===== src/rtl/uart_led_ctrl.sv =====
// LED/timebase controller driven by UART byte streams: decodes two-byte channel
// commands and legacy single-byte commands, acknowledges over TX, and runs the PPS/seconds timebase.
module uart_led_ctrl #(
   parameter int          N_CH         = 3,
   parameter int          PWM_BITS     = 8,
   parameter int          ACC_BITS     = 32,
   parameter int unsigned PPS_INC      = 172,
   parameter int          SECS_MOD     = 60,
   parameter int          TIMEOUT_CLKS = 250000,
   parameter int          LEGACY_CH    = 1
) (
   input  logic                        i_Clock,
   input  logic                        i_Reset,
   input  logic                        i_RX_DV,
   input  logic [7:0]                  i_RX_Byte,
   input  logic                        i_TX_Active,
   output logic                        o_TX_DV,
   output logic [7:0]                  o_TX_Byte,
   output logic [N_CH-1:0]             o_LED,
   output logic                        o_PPS,
   output logic [$clog2(SECS_MOD)-1:0] o_Secs,
   output logic                        o_Minute
);

   localparam int SECS_W = $clog2(SECS_MOD);
   localparam int TMO_W  = $clog2(TIMEOUT_CLKS);

   localparam logic [ACC_BITS:0] INC_EXT   = (ACC_BITS+1)'(PPS_INC);
   localparam logic [SECS_W-1:0] SECS_LAST = SECS_W'(SECS_MOD - 1);
   localparam logic [TMO_W-1:0]  TMO_LAST  = TMO_W'(TIMEOUT_CLKS - 1);
   localparam logic [7:0]        RSP_ACK   = 8'h06;
   localparam logic [7:0]        RSP_NAK   = 8'h15;
   localparam logic [7:0]        LEGACY_ON = 8'h31;

   typedef enum logic [1:0] {
      MODE_OFF   = 2'b00,
      MODE_ON    = 2'b01,
      MODE_PWM   = 2'b10,
      MODE_BLINK = 2'b11
   } mode_t;

   typedef enum logic {
      S_IDLE      = 1'b0,
      S_WAIT_DATA = 1'b1
   } state_t;

   state_t              r_state;
   state_t              w_state_next;
   logic [ACC_BITS-1:0] r_acc;
   logic                r_pps;
   logic [ACC_BITS:0]   w_acc_sum;
   logic [SECS_W-1:0]   r_secs;
   logic [3:0]          r_hdr_ch;
   mode_t               r_hdr_mode;
   logic [TMO_W-1:0]    r_tmo;
   mode_t               r_mode [N_CH];
   logic [7:0]          r_val  [N_CH];
   logic [PWM_BITS-1:0] r_pwm;
   logic [N_CH-1:0]     r_led;
   logic                r_pend;
   logic [7:0]          r_pend_byte;
   logic                r_tx_dv;
   logic [7:0]          r_tx_byte;

   logic                w_hdr_load;
   logic                w_legacy;
   logic                w_wr;
   logic                w_rsp_valid;
   logic [7:0]          w_rsp_byte;
   logic                w_ch_ok;
   logic                w_tx_fire;

   // Timebase: the carry out of the accumulator is the one-cycle PPS tick.
   assign w_acc_sum = {1'b0, r_acc} + INC_EXT;

   always_ff @(posedge i_Clock or posedge i_Reset) begin
      if (i_Reset) begin
         r_acc  <= '0;
         r_pps  <= 1'b0;
         r_secs <= '0;
         r_pwm  <= '0;
      end else begin
         r_acc <= w_acc_sum[ACC_BITS-1:0];
         r_pps <= w_acc_sum[ACC_BITS];
         r_pwm <= r_pwm + PWM_BITS'(1);
         if (int'(r_secs) >= SECS_MOD) begin
            r_secs <= '0;
         end else if (r_pps) begin
            r_secs <= (r_secs == SECS_LAST) ? '0 : r_secs + SECS_W'(1);
         end
      end
   end

   assign w_ch_ok = ({28'd0, r_hdr_ch} < N_CH);

   always_ff @(posedge i_Clock or posedge i_Reset) begin
      if (i_Reset) begin
         r_state <= S_IDLE;
      end else begin
         r_state <= w_state_next;
      end
   end

   // A byte arriving on the timeout cycle still counts as the data byte.
   always_comb begin
      w_state_next = r_state;
      w_hdr_load   = 1'b0;
      w_legacy     = 1'b0;
      w_wr         = 1'b0;
      w_rsp_valid  = 1'b0;
      w_rsp_byte   = 8'h00;
      case (r_state)
         S_IDLE: begin
            if (i_RX_DV) begin
               if (i_RX_Byte[7]) begin
                  w_hdr_load   = 1'b1;
                  w_state_next = S_WAIT_DATA;
               end else begin
                  w_legacy = 1'b1;
               end
            end
         end
         S_WAIT_DATA: begin
            if (i_RX_DV) begin
               w_state_next = S_IDLE;
               w_rsp_valid  = 1'b1;
               w_wr         = w_ch_ok;
               w_rsp_byte   = w_ch_ok ? RSP_ACK : RSP_NAK;
            end else if (r_tmo == TMO_LAST) begin
               w_state_next = S_IDLE;
            end
         end
         default: w_state_next = S_IDLE;
      endcase
   end

   always_ff @(posedge i_Clock or posedge i_Reset) begin
      if (i_Reset) begin
         r_hdr_ch   <= '0;
         r_hdr_mode <= MODE_OFF;
         r_tmo      <= '0;
      end else begin
         if (w_hdr_load) begin
            r_hdr_ch   <= i_RX_Byte[3:0];
            r_hdr_mode <= mode_t'(i_RX_Byte[6:5]);
            r_tmo      <= '0;
         end else if (r_state == S_WAIT_DATA && !i_RX_DV && r_tmo != TMO_LAST) begin
            r_tmo <= r_tmo + TMO_W'(1);
         end
      end
   end

   always_ff @(posedge i_Clock or posedge i_Reset) begin
      if (i_Reset) begin
         for (int i = 0; i < N_CH; i++) begin
            r_mode[i] <= MODE_OFF;
            r_val[i]  <= '0;
         end
      end else begin
         for (int i = 0; i < N_CH; i++) begin
            if (w_wr && r_hdr_ch == 4'(i)) begin
               r_mode[i] <= r_hdr_mode;
               r_val[i]  <= i_RX_Byte;
            end else if (w_legacy && i == LEGACY_CH) begin
               r_mode[i] <= (i_RX_Byte == LEGACY_ON) ? MODE_ON : MODE_OFF;
            end
         end
      end
   end

   // One-deep response slot; a newer response replaces an unsent one.
   assign w_tx_fire = r_pend && !i_TX_Active;

   always_ff @(posedge i_Clock or posedge i_Reset) begin
      if (i_Reset) begin
         r_pend      <= 1'b0;
         r_pend_byte <= '0;
         r_tx_dv     <= 1'b0;
         r_tx_byte   <= '0;
      end else begin
         r_tx_dv <= w_tx_fire;
         if (w_tx_fire) begin
            r_tx_byte <= r_pend_byte;
         end
         if (w_rsp_valid) begin
            r_pend      <= 1'b1;
            r_pend_byte <= w_rsp_byte;
         end else if (w_tx_fire) begin
            r_pend <= 1'b0;
         end
      end
   end

   always_ff @(posedge i_Clock or posedge i_Reset) begin
      if (i_Reset) begin
         r_led <= '1;
      end else begin
         for (int i = 0; i < N_CH; i++) begin
            case (r_mode[i])
               MODE_OFF:   r_led[i] <= 1'b1;
               MODE_ON:    r_led[i] <= 1'b0;
               MODE_PWM:   r_led[i] <= !(r_pwm < PWM_BITS'(r_val[i]));
               MODE_BLINK: r_led[i] <= r_acc[ACC_BITS-1];
               default:    r_led[i] <= 1'b1;
            endcase
         end
      end
   end

   assign o_TX_DV   = r_tx_dv;
   assign o_TX_Byte = r_tx_byte;
   assign o_LED     = r_led;
   assign o_PPS     = r_pps;
   assign o_Secs    = r_secs;
   assign o_Minute  = (r_secs != '0);

endmodule


===== config.mk =====
export PLATFORM = ihp-sg13g2
export DESIGN_NAME = uart_led_ctrl
export DESIGN_NICKNAME = d
export VERILOG_FILES = /design/src/rtl/uart_led_ctrl.sv
export SDC_FILE = /design/constraint.sdc
export NUM_CORES = 1
export LEC_CHECK = 0
export CORE_UTILIZATION = 55
export DETAILED_ROUTE_END_ITERATION = 7
export DONT_BUFFER_PORTS = 1
export PLACE_DENSITY_LB_ADDON = 0.08
export SLEW_MARGIN = 5
export SYNTH_ARGS = -nofsm -noshare
export SYNTH_HDL_FRONTEND = slang
export SYNTH_SLANG_ARGS = --single-unit

===== constraint.sdc =====
create_clock -name i_Clock -period 3.25 [get_ports i_Clock]
set_clock_uncertainty 0.1 [all_clocks]
set_input_delay 0.1625 -clock i_Clock [delete_from_list [all_inputs] [get_ports i_Clock]]
set_output_delay 0.1625 -clock i_Clock [all_outputs]
set_load 0.005 [all_outputs]

# After elaboration in Yosys (flattened, before gate mapping)
# Index checks and enable logic that the tools add are counted.
[word_totals]
register_bits = 123
latch_bits = 0
mem_bits_rw = 0
rom_bits = 0
input_bits = 12
out_inout_bits = 20
word_cells = 93
mem_count = 0
[classes]
add_sub_neg = 4
multipliers = 0
div_mod_pow = 0
magnitude_cmp = 5
n_eq_ne = 15
n_shift = 0
mux = 29
bitwise = 1
reduce_logical = 20
[op_table]
columns = ["operator", "n"]
rows = [
  ["two-way mux 18 bit", 2],
  ["adder 32 x 8 -> 33 bit, second input constant", 1],
  ["< comparator 8 bit", 3],
  ["adder 18 x 1 -> 18 bit, second input constant", 1],
  ["== test 18 bit, second input constant", 1],
  ["two-way mux 6 bit", 3],
  ["inequality test 18 bit, second input constant", 1],
  ["two-way mux 1 bit", 15],
  ["two-way mux 5 bit", 3],
  ["== test 2 bit, second input constant", 6],
  ["one-hot mux 1 bit (4 select lines)", 3],
  ["adder 8 x 1 -> 8 bit, second input constant", 1],
  ["== test 8 x 6 -> 1 bit, second input constant", 1],
  ["nonzero test 2 bit", 4],
  ["adder 6 x 1 -> 6 bit, second input constant", 1],
  ["== test 2 x 1 -> 1 bit, second input constant", 3],
  ["== test 6 bit, second input constant", 1],
  ["greater-or-equal comparator 6 bit, second input constant", 1],
  ["logical AND 1 bit", 6],
  ["zero test 2 bit", 3],
  ["nonzero test 6 bit", 1],
  ["zero test 1 bit", 5],
  ["== test 4 x 1 -> 1 bit, second input constant", 1],
  ["== test 4 x 2 -> 1 bit, second input constant", 1],
  ["other kinds (5)", 6],
]

# Logic depth before layout (Yosys ltp)
# Gate-level depths: netlist of the first run.
[depth]
depth_word = 5
depth_mapped = 7
ltp_nobuf = 6

# Worst setup path after synthesis of the first run
# Ideal clock, no wire load.
[synth_timing]
path_kind = "register to register"
startpoint = "reg r_acc[2]"
endpoint = "reg r_pps (netlist: o_PPS)"
setup_time_ns = 0.137
arrival_ns = 1.171
t_required_ns = 3.013
setup_slack_ns = 1.842
stages_incl_launch_ff = 8
path_buffers = 1
synth_period_minus_slack_ns = 1.408
path_cell_list = "dfrbpq_1 -> o21ai_1 -> a21oi_2 -> o21ai_1 -> buf_4 -> nor4_2 -> nand4_1 -> nor4_2"
[synth_between]
elab_chain_cells = 1
[synth_rtl]
columns = ["element", "line_no", "text"]
rows = [
  ["start: declaration", "49", "logic [ACC_BITS-1:0] r_acc;"],
  ["start signal: assignment", "83", "r_acc <= w_acc_sum[ACC_BITS-1:0];"],
  ["adder 32 x 8 -> 33 bit", "74", "assign w_acc_sum = {1'b0, r_acc} + INC_EXT;"],
  ["via w_acc_sum[32]", "51", "logic [ACC_BITS:0] w_acc_sum;"],
  ["end signal: assignment", "84", "r_pps <= w_acc_sum[ACC_BITS];"],
  ["end: declaration", "50", "logic r_pps;"],
]
# The timed path passes the listed nets, and every way through them passes these cells.
# A chain may end at the register's enable or synchronous reset.

# Worst setup path after layout of the first run
# Ends and elaborated chain as after synthesis.

==> results of run 1 <==
-- Yosys cell counts --
| cell | number |
|---|---|
| buf_1 | 22 |
| and4_1 | 4 |
| or2_1 | 4 |
| a21o_1 | 4 |
| buf_4 | 1 |
| a22oi_1 | 2 |
| mux2_1 | 31 |
| nand3_1 | 21 |
| nand2_1 | 39 |
| nand4_1 | 10 |
| dfrbpq_1 | 111 |
| and3_1 | 9 |
| a221oi_1 | 5 |
| nor4_2 | 2 |
| xnor2_1 | 38 |
| nor4_1 | 6 |
| o21ai_1 | 30 |
| nor2_1 | 36 |
| nand3b_1 | 3 |
| or3_1 | 2 |
| nand2b_1 | 17 |
| and2_1 | 9 |
| tielo | 1 |
| nor2b_1 | 13 |
| or4_2 | 1 |
| nor3_1 | 9 |
| a21oi_2 | 1 |
| a21oi_1 | 13 |
| or3_2 | 1 |
| inv_1 | 29 |
| xor2_1 | 16 |
-- cell usage in the layout, fill, tap and decap left out, types with 5 or more instances in the layout --
master and instances:
a21oi_1 13, a221oi_1 5, and2_1 9, and3_1 9, buf_1 25, buf_8 16, dfrbpq_1 111, dlygate4sd3_1 11
inv_1 30, mux2_1 31, nand2_1 39, nand2b_1 17, nand3_1 21, nand4_1 10, nor2_1 36, nor2b_1 13
nor3_1 9, nor4_1 6, o21ai_1 30, xnor2_1 38, xor2_1 16
-- worst max-delay path: stages (launching register included) --
cell and delay (ps):
dfrbpq_1 220, o21ai_1 140, a21oi_2 150, o21ai_1 230, nor4_2 350, nand4_1 220, nor4_2 130
-- flip-flops by register name, indices dropped and copies added (netlist names) --
signal,cells
r_acc,30
o_Secs,6
r_pwm,8
o_LED,3
r_val,24
r_pend_byte,3
r_state,1
r_mode,6
r_pend,1
r_tmo,18
r_hdr_ch,4
o_PPS,1
o_TX_Byte,3
o_TX_DV,1
r_hdr_mode,2
-- area by class of cell --
type / count / area (um2) / area share [%]
Tie cell: 4 / 29.0 / 0.291
Timing Repair Buffer: 36 / 361 / 3.62
Multi-Input combinational cell: 326 / 3590 / 36.0
Inverter: 29 / 158 / 1.58
Clock buffer: 17 / 392 / 3.93
Sequential cell: 111 / 5440 / 54.5
Clock inverter: 1 / 5.44 / 0.0546
-- how the worst min path moves through the flow --
stage               cells after the start       endpoint  slack [ps]    startpoint
floorplan                               1      r_acc[12]         150     r_acc[12]
global placement                        1      r_acc[12]         170     r_acc[12]
detailed placement                      2  r_hdr_mode[1]         170  i_RX_Byte[6]
CTS                                     4      r_mode[2]          50       i_RX_DV
global route                            4      r_mode[2]          50       i_RX_DV
finish                                  4      r_mode[2]          60       i_RX_DV
-- logic make-up (layout without fill, tap and decap cells) --
| family | Yosys count | count (layout) | synth area share (%) |
|---|---|---|---|
| AOI/OAI and AO/OA | 55 | 55 | 5.87 |
| muxes | 31 | 31 | 6.01 |
| xor gates and xnor gates | 54 | 54 | 8.37 |
| other | 1 | 4 | 0.0775 |
| DFF | 111 | 111 | 58.1 |
| buffers and inverters | 52 | 83 | 3.55 |
| and+or+nand+nor | 186 | 186 | 18.1 |
-- per-stage QoR --
stage | worst slack [ps] | hold slack (ps) | util (%) | std cells
6_report | 1570 | 56.9 | 59.6 | 524
5_1_grt | 1400 | 52.4 | 59.6 | 524
4_1_cts | 1590 | 53.8 | 59.6 | 524
3_5_place_dp | 1600 | 172 | 56.2 | 495
3_3_place_gp | 1650 | 167 | 56.2 | 495
2_1_floorplan | 874 | 155 | - | 493
-- per-layer routing --
metal / share of wire (%) / global-route usage [%] / vias to the layer above
Metal1: - / - / 1795
Metal2: 54 / 16.9 / 1489
Metal3: 45 / 10.6 / 19
Metal4: 0.84 / 0 / 0
Metal5: 0 / 0 / -
-- power groups by stage --
stage	sequential, mW	combinational (mW)	clock [mW]
final	2.22	0.313	0.677
after global routing	2.25	0.351	0.744
after CTS	2.23	0.315	0.696
after detailed placement	2.25	0.301	0
after global placement	2.24	0.293	0
after floorplan	2.22	0.257	0
-- what timing repair did --
item,CTS,global route
hold buffers,11,0
hold endpoints to repair,47,0
setup endpoints to repair,0,0
gates resized for setup,0,0
==> impl_metrics.json, run 1 <==
{
  "cp-start-kind": "flop",
  "route.metal4.wl_um": 104,
  "placed_area_um2": 9390,
  "design_area_um2": 9970,
  "finalSetupViolCount": 0,
  "fp.coreArea_um2": 16700,
  "drcViolationCount": 0,
  "r2r-end": "o_PPS",
  "setup.worst_path.start": "r_acc[2]",
  "peakVddDrop_uv": 2160,
  "ff2ff_path_depth": 6,
  "cts_setup_buffers": 0,
  "start_util_pct": 56.0,
  "routedWlPerCell_um": 23.7,
  "overflow": 0,
  "die_w_um": 165,
  "design.die.area_um2": 27400,
  "arrival_ps": 1780,
  "syn_inst": 490,
  "fillerInstances": 856,
  "total_power_mw": 3.21,
  "tap_cells": 0,
  "drv_slew": 0,
  "cts.reportedPaths.clkPinSlew_ps": 40,
  "tightestPinTransition_ps": 385,
  "layout-drive-gt1-share_pct": 4.20,
  "cts.sinks": 111,
  "finalCritPeriodShare_pct": 51.6,
  "maxSlewHeadroom_pct": 84.6,
  "synthesis.area_um2": 9360,
  "syn_avg_cell_area_um2": 19.1,
  "postRouteAntennaNets": 0,
  "syn_to_final_growth_pct": 6.47,
  "synth.distinct_cells": 31,
  "first_global_vias": 3550,
  "htreeDepth": 4,
  "via_per_inst": 6.30,
  "via_count": 3303,
  "violations": "max-fanout violations",
  "worstPathRequired_ps": 3360,
  "portBuffers": 0,
  "crit_type": "flop to flop",
  "rows": 34,
  "synth_area_leaders": "dfrbpq_1 (58%), mux2_1 (6.0%), xnor2_1 (5.9%)",
  "metal2_length_mm": 6.73,
  "rsz0062_at_grt": "false",
  "nets": 537,
  "internal_power_mw": 2.68,
  "grt_max_degree": 17,
  "rrSetupSlack_ps": 1570,
  "seqPwrFrac_pct": 69.2,
  "clock_power_share_pct": 21.1,
  "cts_tree": "done",
  "track_usage_pct": 6.71,
  "finalHoldViolCount": 0,
  "die_h_um": 165,
  "ys_ff_latch": 111,
  "yosys.area.top_type_share_pct": 58.1,
  "fin_crit_ps": 1680,
  "grt_pass1_wl_mm": 21.0,
  "cts_root_buf": "buf_4",
  "cts_buffers": 17,
  "drt-total-wl_mm": 12.4,
  "io_pins": 32,
  "cap_viol_max_count": 0,
  "dp_hpwl_mm": 9.31,
  "n_antenna_cell": 0,
  "p_per_area_nw_per_um2": 322,
  "yosys.area.top_type": "dfrbpq_1",
  "p_sw_uw": 536,
  "sw_frac_of_total_pct": 16.7,
  "endpoint": "o_PPS",
  "cts_buffer_depth": 2,
  "p_leak_nw": 473,
  "regToRegStartpoint": "r_acc[2]",
  "synth-warning-count": 1,
  "ys_seq_area_share_pct": 58.1,
  "metal3_length_mm": 5.57,
  "gp_congestion": 0.448,
  "comb_power_share_pct": 9.7,
  "clk_latency_ps": 340,
  "drtPass1Iterations": 4,
  "worstHoldPathType": "input port to flop",
  "tns_ps": 0,
  "drv_fanout": 1,
  "grt_antenna_before_repair": 0,
  "status": "finished with violations",
  "end_kind": "flop",
  "critPathMaxFanout": 8,
  "fmax_ghz": 0.597,
  "dr.first_iter.drc_count": 123
}
Power figures use the tool's default switching activity.
==> run 2, diff against run 1 <==
- clock period: 3.25 -> 1.71 ns (I/O delays scaled with it)
==> run 2 against run 1 <==
The flow still finishes with violations (max-fanout violations). Non-clock buffer count up 5. First-iteration DRC count fell by 29%. Cell count increased by 0.95%. Flip-flop and latch count stayed put. Clock-buffer cell count is the same. Critical endpoint is now r_hdr_mode[1].
==> impl_metrics.json, run 2 (synthesized netlist as in run 1, its figures left out) <==
{
  "drv_slew": 0,
  "cts_buffers": 17,
  "start_util_pct": 56.0,
  "cp-start-kind": "flop",
  "final_common_cell": "dfrbpq_1",
  "nets": 542,
  "path_buf_inv": 2,
  "design.die.area_um2": 27400,
  "rows": 34,
  "finalCritPeriodShare_pct": 92.4,
  "metal2_length_mm": 7.11,
  "grt_antenna_before_repair": 0,
  "worstPathRequired_ps": 1830,
  "n_antenna_cell": 0,
  "rsz0062_at_grt": "false",
  "grt_pass1_wl_mm": 21.1,
  "tns_ps": 0,
  "track_usage_pct": 6.66,
  "place_ws_ps": 205,
  "grt_max_degree": 17,
  "fin_crit_ps": 1580,
  "portBuffers": 0,
  "cts.reportedPaths.clkPinSlew_ps": 40,
  "maxSlewHeadroom_pct": 88.7,
  "slowest_delay_ps": 390,
  "metal3_length_mm": 5.42,
  "tightestPinTransition_ps": 283,
  "p_leak_nw": 471,
  "crit_type": "flop to flop",
  "gp_congestion": 0.448,
  "finalSetupViolCount": 0,
  "cp_common_cell": "dlygate4sd3_1",
  "dp_hpwl_mm": 9.57,
  "arrival_ps": 1700,
  "via_per_inst": 6.19,
  "drv_fanout": 1,
  "drcViolationCount": 0,
  "io_pins": 32,
  "final_cell_mix": "dfrbpq_1 (111), nand2_1 (39), xnor2_1 (38), nor2_1 (36), mux2_1 (31)",
  "tap_cells": 0,
  "htreeDepth": 4,
  "fp.coreArea_um2": 16700,
  "crit_chain": "nor2b_1 -> and2_2 -> nand2_1 -> dlygate4sd3_1 -> o21ai_1 -> dlygate4sd3_1",
  "critPathMaxFanout": 7,
  "first_global_vias": 3456,
  "cap_viol_max_count": 0,
  "p_per_area_nw_per_um2": 609,
  "route.metal4.wl_um": 156,
  "fillerInstances": 843,
  "peakVddDrop_uv": 6900,
  "cts.sinks": 111,
  "cp_slowest_cell": "dlygate4sd3_1",
  "regMostFlops": "r_acc",
  "fin_util_pct": 60.1,
  "postRouteAntennaNets": 0,
  "cts_setup_buffers": 0,
  "cp_top_family": "buffers and inverters",
  "cts_tree": "done",
  "layout-drive-gt1-share_pct": 5.29,
  "worstHoldPathType": "input port to flop",
  "die_h_um": 165,
  "status": "finished with violations",
  "finalHoldViolCount": 0,
  "routedWlPerCell_um": 24.0,
  "die_w_um": 165,
  "dr.first_iter.drc_count": 87,
  "drt-total-wl_mm": 12.7,
  "drtPass1Iterations": 4,
  "clk_latency_ps": 330,
  "via_count": 3274,
  "largest_reg_flops": 30,
  "end_kind": "flop",
  "violations": "max-fanout violations",
  "syn_to_final_growth_pct": 7.38,
  "fmax_ghz": 0.633,
  "overflow": 0,
  "cts_buffer_depth": 2,
  "cts_root_buf": "buf_4",
  "finalWorstSetupSlack_ps": 130,
  "reg.largest.list": "r_acc: 30 flops, r_val: 24 flops, r_tmo: 18 flops"
}
run 2: path summary, 6_finish.rpt:
check | start | end | slack, ps | cells after the start
worst max-delay path | r_state | r_hdr_mode[1] | 130 | 6
worst min-delay path | i_TX_Active | o_TX_DV | 140 | 2
worst max register to register | r_state | r_hdr_mode[1] | 130 | 6
worst min register to register | r_acc[24] | r_acc[24] | 180 | 1
max in group asynchronous | i_Reset | r_val[12] | 730 | 4
min in group asynchronous | i_Reset | r_acc[5] | 250 | 2
run 2: cell type report:
cell class | instances | area, um2 | share of cell area, %
clock buffers | 17 | 392 | 3.90
flip-flops and latches | 111 | 5440 | 54.1
clock inverters | 1 | 5.44 | 0.0541
inverters | 29 | 160 | 1.59
repair buffers | 41 | 443 | 4.40
tie cells | 4 | 29.0 | 0.289
multi-input cells | 326 | 3590 | 35.7
run 2: what timing repair did:
| action | 4_1_cts | 5_1_grt |
|---|---|---|
| hold endpoints to repair | 53 | 0 |
| hold buffers | 13 | 0 |
| endpoints found under the setup margin | 0 | 1 |
| gates resized for setup | 0 | 1 |
run 2: metal layers:
layer	share of wire, %	track usage, %
Metal5	0	0
Metal4	1.2	0
Metal3	43	10.5
Metal2	56	16.8
run 2: worst register-to-register path: stages (launching register included):
cell	delay, ps
dfrbpq_1	190
nor2b_1	120
and2_2	190
nand2_1	60
dlygate4sd3_1	390
o21ai_1	40
dlygate4sd3_1	380
run 2: through the flow:
step / power (mW) / cell area (um2) / hold WS, ps / std cells
floorplan: 4.70 / 9390 / 81.1 / 493
global placement: 4.82 / 9440 / 93.3 / 498
detailed placement: 4.85 / 9440 / 93.3 / 498
CTS: 6.17 / 10100 / 136 / 529
global route: 6.37 / 10100 / 119 / 529
finish: 6.13 / 10100 / 138 / 529
run 2: power breakdown:
group | switching (mW) | internal [mW] | total [mW]
clock network | 0.585 | 0.708 | 1.29
logic | 0.255 | 0.348 | 0.603
registers | 0.191 | 4.04 | 4.23
